--- src/rtl/kamus_l1d_arbiter.sv ---
// Two-port arbiter in front of the L1 data cache: core has priority, aux is
// guaranteed progress by a starvation counter. One cache transaction in flight.
module kamus_l1d_arbiter #(
    parameter int ADDR_W        = 32,
    parameter int DATA_W        = 32,
    parameter int MAX_CORE_WINS = 4
) (
    input  logic                clk_i,
    input  logic                rst_i,

    input  logic                core_valid_i,
    output logic                core_ready_o,
    input  logic                core_we_i,
    input  logic [ADDR_W-1:0]   core_addr_i,
    input  logic [DATA_W-1:0]   core_wdata_i,
    input  logic [DATA_W/8-1:0] core_be_i,
    output logic                core_rsp_valid_o,
    output logic [DATA_W-1:0]   core_rsp_rdata_o,

    input  logic                aux_valid_i,
    output logic                aux_ready_o,
    input  logic                aux_we_i,
    input  logic [ADDR_W-1:0]   aux_addr_i,
    input  logic [DATA_W-1:0]   aux_wdata_i,
    input  logic [DATA_W/8-1:0] aux_be_i,
    output logic                aux_rsp_valid_o,
    output logic [DATA_W-1:0]   aux_rsp_rdata_o,

    output logic                l1d_req_o,
    input  logic                l1d_gnt_i,
    output logic                l1d_we_o,
    output logic [ADDR_W-1:0]   l1d_addr_o,
    output logic [DATA_W-1:0]   l1d_wdata_o,
    output logic [DATA_W/8-1:0] l1d_be_o,
    input  logic                l1d_rvalid_i,
    input  logic [DATA_W-1:0]   l1d_rdata_i,

    output logic                busy_o
);
    localparam int BE_W  = DATA_W / 8;
    localparam int CNT_W = $clog2(MAX_CORE_WINS + 1);

    typedef enum logic [1:0] {
        IDLE = 2'd0,
        REQ  = 2'd1,
        RESP = 2'd2
    } state_t;

    state_t              state_reg;
    logic                owner_reg;          // 0 = core, 1 = aux
    logic [CNT_W-1:0]    starve_cnt_reg;
    logic                we_reg;
    logic [ADDR_W-3:0]   addr_reg;           // word address; byte offset is dropped
    logic [DATA_W-1:0]   wdata_reg;
    logic [BE_W-1:0]     be_reg;
    logic                req_reg;
    logic                busy_reg;
    logic                core_rsp_valid_reg;
    logic                aux_rsp_valid_reg;
    logic [DATA_W-1:0]   core_rsp_rdata_reg;
    logic [DATA_W-1:0]   aux_rsp_rdata_reg;

    logic starved;
    logic any_valid;
    logic aux_wins;
    logic accept;
    logic unused_addr_lsb;

    assign starved   = (starve_cnt_reg == CNT_W'(MAX_CORE_WINS));
    assign any_valid = core_valid_i || aux_valid_i;
    assign aux_wins  = aux_valid_i && (!core_valid_i || starved);
    assign accept    = (state_reg == IDLE) && any_valid && !rst_i;

    assign core_ready_o = accept && !aux_wins;
    assign aux_ready_o  = accept && aux_wins;

    // The cache is word-addressed, so the byte offset never reaches it.
    assign unused_addr_lsb = ^{core_addr_i[1:0], aux_addr_i[1:0]};

    always_ff @(posedge clk_i) begin
        if (rst_i) begin
            state_reg          <= IDLE;
            owner_reg          <= 1'b0;
            starve_cnt_reg     <= '0;
            we_reg             <= 1'b0;
            addr_reg           <= '0;
            wdata_reg          <= '0;
            be_reg             <= '0;
            req_reg            <= 1'b0;
            busy_reg           <= 1'b0;
            core_rsp_valid_reg <= 1'b0;
            aux_rsp_valid_reg  <= 1'b0;
            core_rsp_rdata_reg <= '0;
            aux_rsp_rdata_reg  <= '0;
        end else begin
            core_rsp_valid_reg <= 1'b0;
            aux_rsp_valid_reg  <= 1'b0;
            case (state_reg)
                IDLE: begin
                    if (any_valid) begin
                        owner_reg <= aux_wins;
                        we_reg    <= aux_wins ? aux_we_i    : core_we_i;
                        addr_reg  <= aux_wins ? aux_addr_i[ADDR_W-1:2] : core_addr_i[ADDR_W-1:2];
                        wdata_reg <= aux_wins ? aux_wdata_i : core_wdata_i;
                        be_reg    <= aux_wins ? aux_be_i    : core_be_i;
                        req_reg   <= 1'b1;
                        busy_reg  <= 1'b1;
                        state_reg <= REQ;
                        // Count core wins only while aux is actually waiting.
                        if (aux_wins) begin
                            starve_cnt_reg <= '0;
                        end else if (aux_valid_i && !starved) begin
                            starve_cnt_reg <= starve_cnt_reg + CNT_W'(1);
                        end
                    end
                end
                REQ: begin
                    if (l1d_gnt_i) begin
                        req_reg   <= 1'b0;
                        state_reg <= RESP;
                    end
                end
                RESP: begin
                    if (l1d_rvalid_i) begin
                        state_reg <= IDLE;
                        busy_reg  <= 1'b0;
                        if (owner_reg) begin
                            aux_rsp_valid_reg <= 1'b1;
                            aux_rsp_rdata_reg <= we_reg ? '0 : l1d_rdata_i;
                        end else begin
                            core_rsp_valid_reg <= 1'b1;
                            core_rsp_rdata_reg <= we_reg ? '0 : l1d_rdata_i;
                        end
                    end
                end
                default: begin
                    state_reg <= IDLE;
                    req_reg   <= 1'b0;
                    busy_reg  <= 1'b0;
                end
            endcase
        end
    end

    assign l1d_req_o        = req_reg;
    assign l1d_we_o         = we_reg;
    assign l1d_addr_o       = {addr_reg, 2'b00};
    assign l1d_wdata_o      = wdata_reg;
    assign l1d_be_o         = be_reg;
    assign busy_o           = busy_reg;
    assign core_rsp_valid_o = core_rsp_valid_reg;
    assign core_rsp_rdata_o = core_rsp_rdata_reg;
    assign aux_rsp_valid_o  = aux_rsp_valid_reg;
    assign aux_rsp_rdata_o  = aux_rsp_rdata_reg;

endmodule

--- config.mk ---
export PLATFORM = asap7
export DESIGN_NAME = kamus_l1d_arbiter
export DESIGN_NICKNAME = d
export VERILOG_FILES = /design/src/rtl/kamus_l1d_arbiter.sv
export SDC_FILE = /design/constraint.sdc
export NUM_CORES = 1
export LEC_CHECK = 0
export ABC_AREA = 1
export BUFFER_PORTS_ARGS = -buffer_cell BUFx2_ASAP7_75t_R
export CAP_MARGIN = 20
export CORE_ASPECT_RATIO = 1.25
export CORE_UTILIZATION = 55
export CORNER = WC
export CTS_CLUSTER_DIAMETER = 15
export DETAILED_ROUTE_END_ITERATION = 12
export GPL_TIMING_DRIVEN = 0
export PLACE_DENSITY = 0.88
export REMOVE_ABC_BUFFERS = 1
export SLEW_MARGIN = 20
export SYNTH_ARGS = -nofsm -noshare
export SYNTH_HDL_FRONTEND = slang
export SYNTH_SLANG_ARGS = --single-unit
--- constraint.sdc ---
# times in ps, capacitances in fF
create_clock -name clk_i -period 915 [get_ports clk_i]
set_clock_uncertainty 5 [all_clocks]
set_input_delay 45.75 -clock clk_i [delete_from_list [all_inputs] [get_ports clk_i]]
set_output_delay 45.75 -clock clk_i [all_outputs]
set_load 5 [all_outputs]
Yosys cells after proc, flatten, opt, wreduce, memory -nomap -nowiden
Index checks and enable logic that the tools add are counted.

Register bits after elaboration: 141. Logic and storage cells: 64.

Add/subtract/negate cells: 1. Equal/unequal tests: 6. Mux-type cells: 18. Bitwise gates (word level): 4. Reduce and logical (&&, ||, !) cells: 22.

Operators by type and width (count): 32-bit two-way mux (2); 30-bit two-way mux (1); 3-bit AND reduction (6); 1-bit logical AND (6); 1-bit two-way mux (6); 2-bit two-way mux (3); 3-bit two-way mux (2); 2-bit inequality test (second input constant) (3); 1-bit one-hot mux with 3 select lines (2); 2-bit one-hot mux with 3 select lines (1); 1-bit zero test (4); 4-bit two-way mux (1); 1-bit NOT (4); 3-bit by 1-bit adder with 3-bit output (second input constant) (1); 3-bit equality test (second input constant) (1); 3-bit OR reduction (1); 2-bit by 1-bit equality test with 1-bit output (second input constant) (1); 2-bit equality test (second input constant) (1); 2-bit zero test (1); 1-bit logical OR (2); 2-bit AND reduction (1); 2-bit nonzero test (1).

Depth between registers and ports, before layout
Gate-level depths: netlist of run 1.

Depth after elaboration: 5. Mapped depth: 8.

Worst setup path after synthesis of run 1
No wires, ideal clock.

Path kind: flip-flop to output port. Start: register state_reg[1]. End: output aux_ready_o. Arrival: 326.1 ps. Data required time: 864.2 ps. Path slack: 538.2 ps. Cell stages (with the launch flop): 7. Path through: DFFHQNx1 > NAND2x2 > NOR2x2 > NAND2x2 > NOR2x2 > BUFx12f > BUFx12f.

Longest elaborated chain between the ends: 4.

Ends and longest elaborated chain: from (decl) (RTL line 49) `state_t state_reg;`; from (signal assigned) (RTL line 82) `state_reg <= IDLE;`; from (signal assigned) (RTL line 108) `state_reg <= REQ;`; from (signal assigned) (RTL line 120) `state_reg <= RESP;`; 2-bit zero test (RTL line 72) `assign accept = (state_reg == IDLE) && any_valid && !rst_i;`; 1-bit logical AND (2 in a row) (RTL line 72); 1-bit logical AND (RTL line 75) `assign aux_ready_o = accept && aux_wins;`; to (decl) (RTL line 21) `output logic aux_ready_o,`.

No other way between the ends.

Worst setup path after layout of run 1
Start: register starve_cnt_reg[1]. End: output aux_ready_o.

Longest elaborated chain between the ends: 4.

Ends and longest elaborated chain: from (decl) (RTL line 51) `logic [CNT_W-1:0] starve_cnt_reg;`; from (signal assigned) (RTL line 113) `starve_cnt_reg <= starve_cnt_reg + CNT_W'(1);`; 3-bit equality test (RTL line 69) `assign starved = (starve_cnt_reg == CNT_W'(MAX_CORE_WINS));`; 1-bit logical OR (RTL line 71) `assign aux_wins = aux_valid_i && (!core_valid_i || starved);`; 1-bit logical AND (RTL line 71); 1-bit logical AND (RTL line 75).

No other way between the ends.

==> key figures, run 1 <==
Synthesis
  – Area share of the largest cell type after synthesis: 0.403
  – Number of register bits inferred by synthesis: 141
  – Share of synthesized area occupied by flip-flops and latches: 0.403
  – Count of different cell masters after synthesis: 22
  – Count of yosys warnings during synthesis: 1
  – Number of cells produced by synthesis: 874
  – Most area-consuming cells after synthesis: DFFHQNx1_ASAP7_75t_R 40%, NOR2x1_ASAP7_75t_R 12%, NAND2x1_ASAP7_75t_R 11%, AOI21x1_ASAP7_75t_R 7.7%, INVx1_ASAP7_75t_R 7.6%
  – Library cell occupying the most area in the post-synthesis netlist: DFFHQNx1_ASAP7_75t_R
  – Synth Cell Area: 102 um^2
  – Mean instance size in the synthesized netlist: 0.117 um^2

Worst setup path
  – Launching element type of the critical path: flip-flop
  – Reg2reg setup slack: 284 ps
  – CP max-delay cell: DFFHQNx1_ASAP7_75t_R
  – Worst Path Required: 864 ps
  – Category of the critical setup timing path: reg2out
  – Bufs and invs on worst path: 4
  – Category of cells accounting for the largest share of critical-path delay: buffers and inverters
  – Maximum fanout along the worst path: 12
  – Kind of capture point of the worst setup path: output port
  – Startpoint of the worst-slack reg-to-reg timing path: state_reg[1]$_SDFFE_PP0P_
  – Peak per-stage delay on the critical path: 117 ps
  – Path depth of the worst reg2reg path: 13
  – Data arrival, critical path: 642 ps
  – Cells along the critical path: NAND2x1 > OAI21x1 > NAND2x1 > NOR2x2 > BUFx6f > BUFx10 > BUFx10 > BUFx2
  – Stages on worst setup path: 8
  – Reg-to-Reg End: l1d_wdata_o[10]$_SDFFE_PP0P_

Route
  – Total vias in the final route: 11000
  – Number of search-and-repair iterations in the first detailed-routing pass: 4
  – Post-route DRC violation count: 0
  – DRT antenna net count: 0
  – Total routed wirelength: 3980 um
  – Routed via count divided by cell count: 6.44
  – Iter 0 DRT Violations: 158
  – Average detailed-routed wire length per instance: 2.33 um

Clock network
  – Maximum root-to-sink buffer count: 2
  – Num CTS Buffers: 17
  – # clock sinks: 141
  – Clock latency at the later pin of the worst-skew pair: 124 ps
  – Number of H-tree levels: 4
  – Clock tree from TritonCTS: done
  – # Post-CTS Setup Buffers: 0
  – Clock Tree Root: BUFx4_ASAP7_75t_R
  – Clock transition at the registers of the reported paths: 24 ps

Placement
  – Weighted congestion at the end of routability-driven global placement: 0.604
  – Placement Cell Area: 129 um^2
  – DP Wirelength: 1840 um
  – Input/output buffers: 308

GRT
  – Aggregate global routing overflow: 0
  – Vias in the first global route: 9831
  – Pin count of the biggest net entering global routing: 33
  – Total routing usage reported by global routing: 0.165
  – Global-route wire length before repair: 5060 um

Finish
  – Fraction of final layout cells sized beyond drive strength 1: 0.536
  – Net total in the final layout: 1758
  – Count of fill cells added during filler insertion: 555
  – End-of-flow core utilization: 0.891
  – Antenna fix cells: 0
  – Post-synthesis to final-layout area growth: 60.2%
  – Fin area: 164 um^2

Power
  – Leakage power of the design: 2350 nW
  – Power density over the cells: 2710 mW/mm^2
  – Worst VDD drop: 1360 uV

Die
  – Number of cell rows: 56
  – Core Footprint: 184 um^2
  – I/O Pins: 315
  – Chip Height: 17.2 um
  – Die W: 14.2 um
  – Area enclosed by the die boundary: 245 um^2
  – Initial standard-cell utilization of the core: 0.556

STA
  – Relative slew margins: 0.412
  – Highest Clock Rate: 1.44 GHz
  – Final setup vio count: 0
  – Period utilisation layout: 0.757
  – Max-slew violation count: 0
  – Worst-margin pin slew: 188 ps
  – Final min period: 693 ps
  – Final hold violation count: 0
  – Setup repair after global routing missed its margin: no

Worst hold path
  – Worst hold path stage count: 5
  – Class of the worst hold path: in2reg
  – Launch point of the worst hold path: l1d_rdata_i[5]
  – Worst hold endpoint: core_rsp_rdata_o[5]$_SDFFE_PP0P_

Flow run
  – Number of max-capacitance violations reported: 0

Outcome
  – Result of the run: finished, final reports clean
[per-stage QoR]
stage          setup TNS (ps)  cells  setup WS, ps  hold WS, ps  total power [mW]
3_5_place_dp                0   1281           336         76.8             0.248
4_1_cts                     0   1576           249        -29.9             0.426
6_report                    0   1706           222         3.35             0.444
3_3_place_gp            -16.7   1246         -9.00         76.6             0.244
5_1_grt                     0   1706           215        0.366             0.449
2_1_floorplan               0    826           126         36.1             0.217
[cells in the final DEF (no fill, tap or decap), drive strengths merged]
cell / Yosys / layout
CKINVDC: 0 / 1
AND4: 1 / 1
AND3: 5 / 5
XNOR2: 1 / 1
TIELO: 1 / 2
BUF: 49 / 760
NAND2: 143 / 143
NAND3: 1 / 1
DFFHQN: 141 / 141
AOI211: 1 / 1
AO21: 68 / 68
INV: 181 / 188
OR3: 1 / 1
OA21: 66 / 66
NOR2: 140 / 140
OAI21: 8 / 8
AOI21: 67 / 67
[cell usage after synthesis]
| library cell | number |
|---|---|
| INVx1_ASAP7_75t_R | 178 |
| DFFHQNx1_ASAP7_75t_R | 141 |
| NOR2x1_ASAP7_75t_R | 137 |
| NAND2x1_ASAP7_75t_R | 131 |
| AO21x1_ASAP7_75t_R | 68 |
| AOI21x1_ASAP7_75t_R | 67 |
| OA21x2_ASAP7_75t_R | 66 |
| BUFx2_ASAP7_75t_R | 39 |
| NAND2x2_ASAP7_75t_R | 12 |
| OAI21x1_ASAP7_75t_R | 8 |
| AND3x1_ASAP7_75t_R | 5 |
| BUFx12f_ASAP7_75t_R | 5 |
| BUFx6f_ASAP7_75t_R | 4 |
| INVx2_ASAP7_75t_R | 3 |
| NOR2x2_ASAP7_75t_R | 3 |
| AND4x1_ASAP7_75t_R | 1 |
| AOI211x1_ASAP7_75t_R | 1 |
| BUFx3_ASAP7_75t_R | 1 |
| NAND3x1_ASAP7_75t_R | 1 |
| OR3x1_ASAP7_75t_R | 1 |
| TIELOx1_ASAP7_75t_R | 1 |
| XNOR2x2_ASAP7_75t_R | 1 |
[where the power goes]
group | total, mW | switching, mW | leakage, nW | internal, mW
Combinational | 0.115 | 0.0611 | 1850 | 0.0516
Sequential | 0.166 | 0.00806 | 373 | 0.157
Clock | 0.163 | 0.0623 | 124 | 0.101
Total | 0.444 | 0.131 | 2350 | 0.310
[logic make-up after synthesis]
kind of cell,count (synthesis),synth area share
flip-flops,141,0.403
XOR/XNOR,1,0.00157
AND/OR/NAND/NOR,291,0.259
buffers and inverters,230,0.125
other,1,0.000428
AO/OA/AOI/OAI,210,0.212
[cell type report]
class                      count  area [um^2]  area share
timing repair buffer         737         56.7       0.347
tie                            2       0.0875    0.000535
multi-input combinational    502         48.2       0.294
clock buffer                  23         5.31      0.0324
clock inverter                 8        0.948     0.00579
sequential                   141         41.1       0.251
inverter                     181         7.99      0.0488
tap                          112         3.27      0.0200
[what timing repair did]
action	CTS	global route
hold buffers	264	130
resized for setup	0	0
hold endpoints to repair	139	134
[worst max-delay path by stage]
stage                                   end                      startpoint  slack [ps]
2_1_floorplan     addr_reg[13]$_SDFFE_PP0P_       state_reg[0]$_SDFFE_PP0P_         126
3_3_place_gp      addr_reg[13]$_SDFFE_PP0P_       state_reg[0]$_SDFFE_PP0P_          -9
3_5_place_dp   l1d_wdata_o[10]$_SDFFE_PP0P_                           rst_i         336
4_1_cts                         aux_ready_o       state_reg[1]$_SDFFE_PP0P_         249
5_1_grt                         aux_ready_o       state_reg[1]$_SDFFE_PP0P_         215
6_report                        aux_ready_o  starve_cnt_reg[1]$_SDFFE_PP0P_         222
[worst register-to-register path, stage delays in order, from the launching register on]
cell	delay [ps]
DFFHQNx1_ASAP7_75t_R	116
NAND2x2_ASAP7_75t_R	55
OAI21x1_ASAP7_75t_R	60
BUFx4f_ASAP7_75t_R	59
BUFx6f_ASAP7_75t_R	37
BUFx4f_ASAP7_75t_R	40
BUFx4f_ASAP7_75t_R	41
BUFx6f_ASAP7_75t_R	37
BUFx4f_ASAP7_75t_R	41
NOR2x1_ASAP7_75t_R	23
AOI21x1_ASAP7_75t_R	18
BUFx2_ASAP7_75t_R	32
NAND2x1_ASAP7_75t_R	18
BUFx2_ASAP7_75t_R	31
[layer usage]
metal	track usage	wire, um	part of all wire	vias to the layer above
M1	-	-	-	4035
M2	0.313	1100	0.28	5471
M3	0.330	1890	0.48	1243
M4	0.102	724	0.18	240
M5	0.0660	257	0.065	2
M6	0	0	0	0
M7	0	0	0	-
No activity file was read; power rests on OpenSTA's default activity.
==> run 2: changes to the inputs <==
- CORE_UTILIZATION: 55 -> 51
- PLACE_DENSITY: 0.88 -> 0.83
- clock period: 915 -> 670 ps (I/O delays scaled with it)
==> key figures, run 2 (synthesized netlist as in run 1, its figures left out) <==
Outcome
  – Result of the run: finished, final reports clean (unchanged)

Die
  – Chip Height: 17.8 um (was 17.2 um)
  – Area enclosed by the die boundary: 261 um^2 (was 245 um^2)
  – Die W: 14.7 um (was 14.2 um)
  – I/O Pins: 315 (unchanged)
  – Initial standard-cell utilization of the core: 0.518 (was 0.556)
  – Number of cell rows: 58 (was 56)
  – Core Footprint: 197 um^2 (was 184 um^2)

Route
  – Total routed wirelength: 4090 um (was 3980 um)
  – Average detailed-routed wire length per instance: 2.28 um (was 2.33 um)
  – Detailed-routed wire length on M4: 723 um (was 724 um)
  – Total M3 wirelength after detailed routing: 1930 um (was 1890 um)
  – Routed length on M2: 1150 um (was 1100 um)
  – Routed via count divided by cell count: 6.36 (was 6.44)
  – DRT antenna net count: 0 (unchanged)
  – Total vias in the final route: 11400 (was 11000)
  – Post-route DRC violation count: 0 (unchanged)
  – Iter 0 DRT Violations: 226 (was 158)
  – Number of search-and-repair iterations in the first detailed-routing pass: 4 (unchanged)

Worst setup path
  – Launching element type of the critical path: flip-flop (unchanged)
  – Path depth of the worst reg2reg path: 14 (was 13)
  – Kind of capture point of the worst setup path: flip-flop (was output port)
  – Worst Path Required: 767 ps (was 864 ps)
  – Reg-to-Reg End: l1d_wdata_o[5]$_SDFFE_PP0P_ (was l1d_wdata_o[10]$_SDFFE_PP0P_)
  – Data arrival, critical path: 746 ps (was 642 ps)
  – Category of the critical setup timing path: reg2reg (was reg2out)
  – Maximum fanout along the worst path: 7 (was 12)
  – Reg2reg setup slack: 21 ps (was 284 ps)
  – Startpoint of the worst-slack reg-to-reg timing path: state_reg[1]$_SDFFE_PP0P_ (unchanged)
  – CP Capture Point: l1d_wdata_o[5]$_SDFFE_PP0P_ (was aux_ready_o)
  – Start point of the critical path: state_reg[1]$_SDFFE_PP0P_ (was starve_cnt_reg[1]$_SDFFE_PP0P_)

Finish
  – Net total in the final layout: 1842 (was 1758)
  – End-of-flow core utilization: 0.865 (was 0.891)
  – Fraction of final layout cells sized beyond drive strength 1: 0.559 (was 0.536)
  – Commonest non-fill, non-tap cells in the layout: 785 x BUFx2_ASAP7_75t_R, 177 x INVx1_ASAP7_75t_R, 141 x DFFHQNx1_ASAP7_75t_R (was 702 x BUFx2_ASAP7_75t_R, 177 x INVx1_ASAP7_75t_R, 141 x DFFHQNx1_ASAP7_75t_R)
  – Post-synthesis to final-layout area growth: 66.9% (was 60.2%)
  – Antenna fix cells: 0 (unchanged)
  – Count of fill cells added during filler insertion: 596 (was 555)
  – Leading cell type in the layout, fill and taps excluded: BUFx2_ASAP7_75t_R (unchanged)

Power
  – Worst VDD drop: 1970 uV (was 1360 uV)
  – Tot Pwr: 0.634 mW (was 0.444 mW)
  – Power density over the cells: 3720 mW/mm^2 (was 2710 mW/mm^2)
  – Leakage power of the design: 2450 nW (was 2350 nW)

GRT
  – Pin count of the biggest net entering global routing: 33 (unchanged)
  – Vias in the first global route: 9674 (was 9831)
  – Aggregate global routing overflow: 0 (unchanged)
  – Global-route wire length before repair: 4970 um (was 5060 um)
  – Total routing usage reported by global routing: 0.150 (was 0.165)

Clock network
  – Clock transition at the registers of the reported paths: 25 ps (was 24 ps)
  – Clock tree from TritonCTS: done (unchanged)
  – Number of H-tree levels: 4 (unchanged)
  – Maximum root-to-sink buffer count: 2 (unchanged)
  – Clock latency at the later pin of the worst-skew pair: 123 ps (was 124 ps)
  – Num CTS Buffers: 17 (unchanged)
  – Count of cells resized by post-cts repair: 0 (unchanged)
  – # clock sinks: 141 (unchanged)
  – Clock Tree Root: BUFx4_ASAP7_75t_R (unchanged)

Placement
  – Weighted congestion at the end of routability-driven global placement: 0.591 (was 0.604)
  – DP Wirelength: 1910 um (was 1840 um)
  – Input/output buffers: 308 (unchanged)

STA
  – Final setup vio count: 0 (unchanged)
  – Worst-margin pin slew: 199 ps (was 188 ps)
  – Setup TNS: 0 ps (unchanged)
  – Final min period: 649 ps
  – Max-slew violation count: 0 (unchanged)
  – Highest Clock Rate: 1.54 GHz
  – Period utilisation layout: 0.969
  – Setup repair after global routing missed its margin: no (unchanged)
  – Final hold violation count: 0 (unchanged)
  – Relative slew margins: 0.378 (was 0.412)

Flow run
  – Number of max-capacitance violations reported: 0 (unchanged)

Worst hold path
  – Class of the worst hold path: in2reg (unchanged)
[run 2: changes by cell type in the layout (fill, tap and decap cells not counted)]
cell	previous run	this run
BUFx12_ASAP7_75t_R	3	2
CKINVDCx5p33_ASAP7_75t_R	1	0
INVx6_ASAP7_75t_R	2	3
INVx3_ASAP7_75t_R	5	4
INVx5_ASAP7_75t_R	1	0
BUFx24_ASAP7_75t_R	4	5
BUFx4f_ASAP7_75t_R	11	7
BUFx2_ASAP7_75t_R	702	785
BUFx6f_ASAP7_75t_R	7	14
BUFx12f_ASAP7_75t_R	1	2
[run 2: worst min-delay path by stage]
stage	cells after the start	slack, ps	start	end
final	5	4	core_wdata_i[23]	l1d_wdata_o[23]$_SDFFE_PP0P_
after global routing	5	2	core_wdata_i[23]	l1d_wdata_o[23]$_SDFFE_PP0P_
after CTS	3	-63	aux_wdata_i[16]	l1d_wdata_o[16]$_SDFFE_PP0P_
after detailed placement	3	65	core_wdata_i[21]	l1d_wdata_o[21]$_SDFFE_PP0P_
after global placement	3	64	core_wdata_i[4]	l1d_wdata_o[4]$_SDFFE_PP0P_
after floorplan	1	24	rst_i	aux_rsp_valid_o$_SDFF_PP0_
[run 2: cell type report]
cell class	instances	area (um^2)	share of cell area
Multi-Input combinational cell	502	48.2	0.283
Tie cell	2	0.0875	0.000513
Timing Repair Buffer	821	63.0	0.369
Sequential cell	141	41.1	0.241
Inverter	181	7.99	0.0469
Clock inverter	6	0.569	0.00334
Tap cell	116	3.38	0.0198
Clock buffer	26	6.15	0.0361
[run 2: worst max-delay path, stage by stage (launching register included)]
cell and delay, ps:
DFFHQNx1_ASAP7_75t_R 112, NAND2x2_ASAP7_75t_R 55, OAI21x1_ASAP7_75t_R 52, BUFx4f_ASAP7_75t_R 56, BUFx6f_ASAP7_75t_R 38, BUFx4f_ASAP7_75t_R 38
BUFx6f_ASAP7_75t_R 36, BUFx4f_ASAP7_75t_R 39, BUFx6f_ASAP7_75t_R 37, BUFx6f_ASAP7_75t_R 34, NOR2x1_ASAP7_75t_R 23, AOI21x1_ASAP7_75t_R 18
BUFx2_ASAP7_75t_R 32, NAND2x1_ASAP7_75t_R 16, BUFx2_ASAP7_75t_R 30
[run 2: power by group]
group          internal [mW]  switching (mW)
clock network          0.158          0.0872
logic                 0.0755          0.0849
registers              0.215          0.0110
total                  0.448           0.183
[run 2: per-stage QoR]
step | setup slack (ps) | hold WS, ps | std cells | cell area, um^2
after global routing | 5.08 | 2.46 | 1795 | 170
after global placement | -252 | 64.4 | 1250 | 123
after CTS | 7.52 | -62.8 | 1582 | 155
after detailed placement | 45.0 | 64.5 | 1286 | 129
final | 21.0 | 4.06 | 1795 | 170
after floorplan | -119 | 23.8 | 826 | 97.4
[run 2: repair_timing]
action / in CTS / in global routing
setup endpoints to repair: 0 / 1
hold buffers: 264 / 212
hold endpoints to repair: 139 / 139
setup buffers: 0 / 1
[run 2: routing by layer]
metal / track usage / vias to the layer above / share of wire
M1: - / 4204 / -
M3: 0.310 / 1266 / 0.47
M5: 0.0413 / 2 / 0.069
M4: 0.0888 / 252 / 0.18
M2: 0.290 / 5690 / 0.28
M6: 0.00243 / 0 / 0.0012
M7: 0 / - / 0
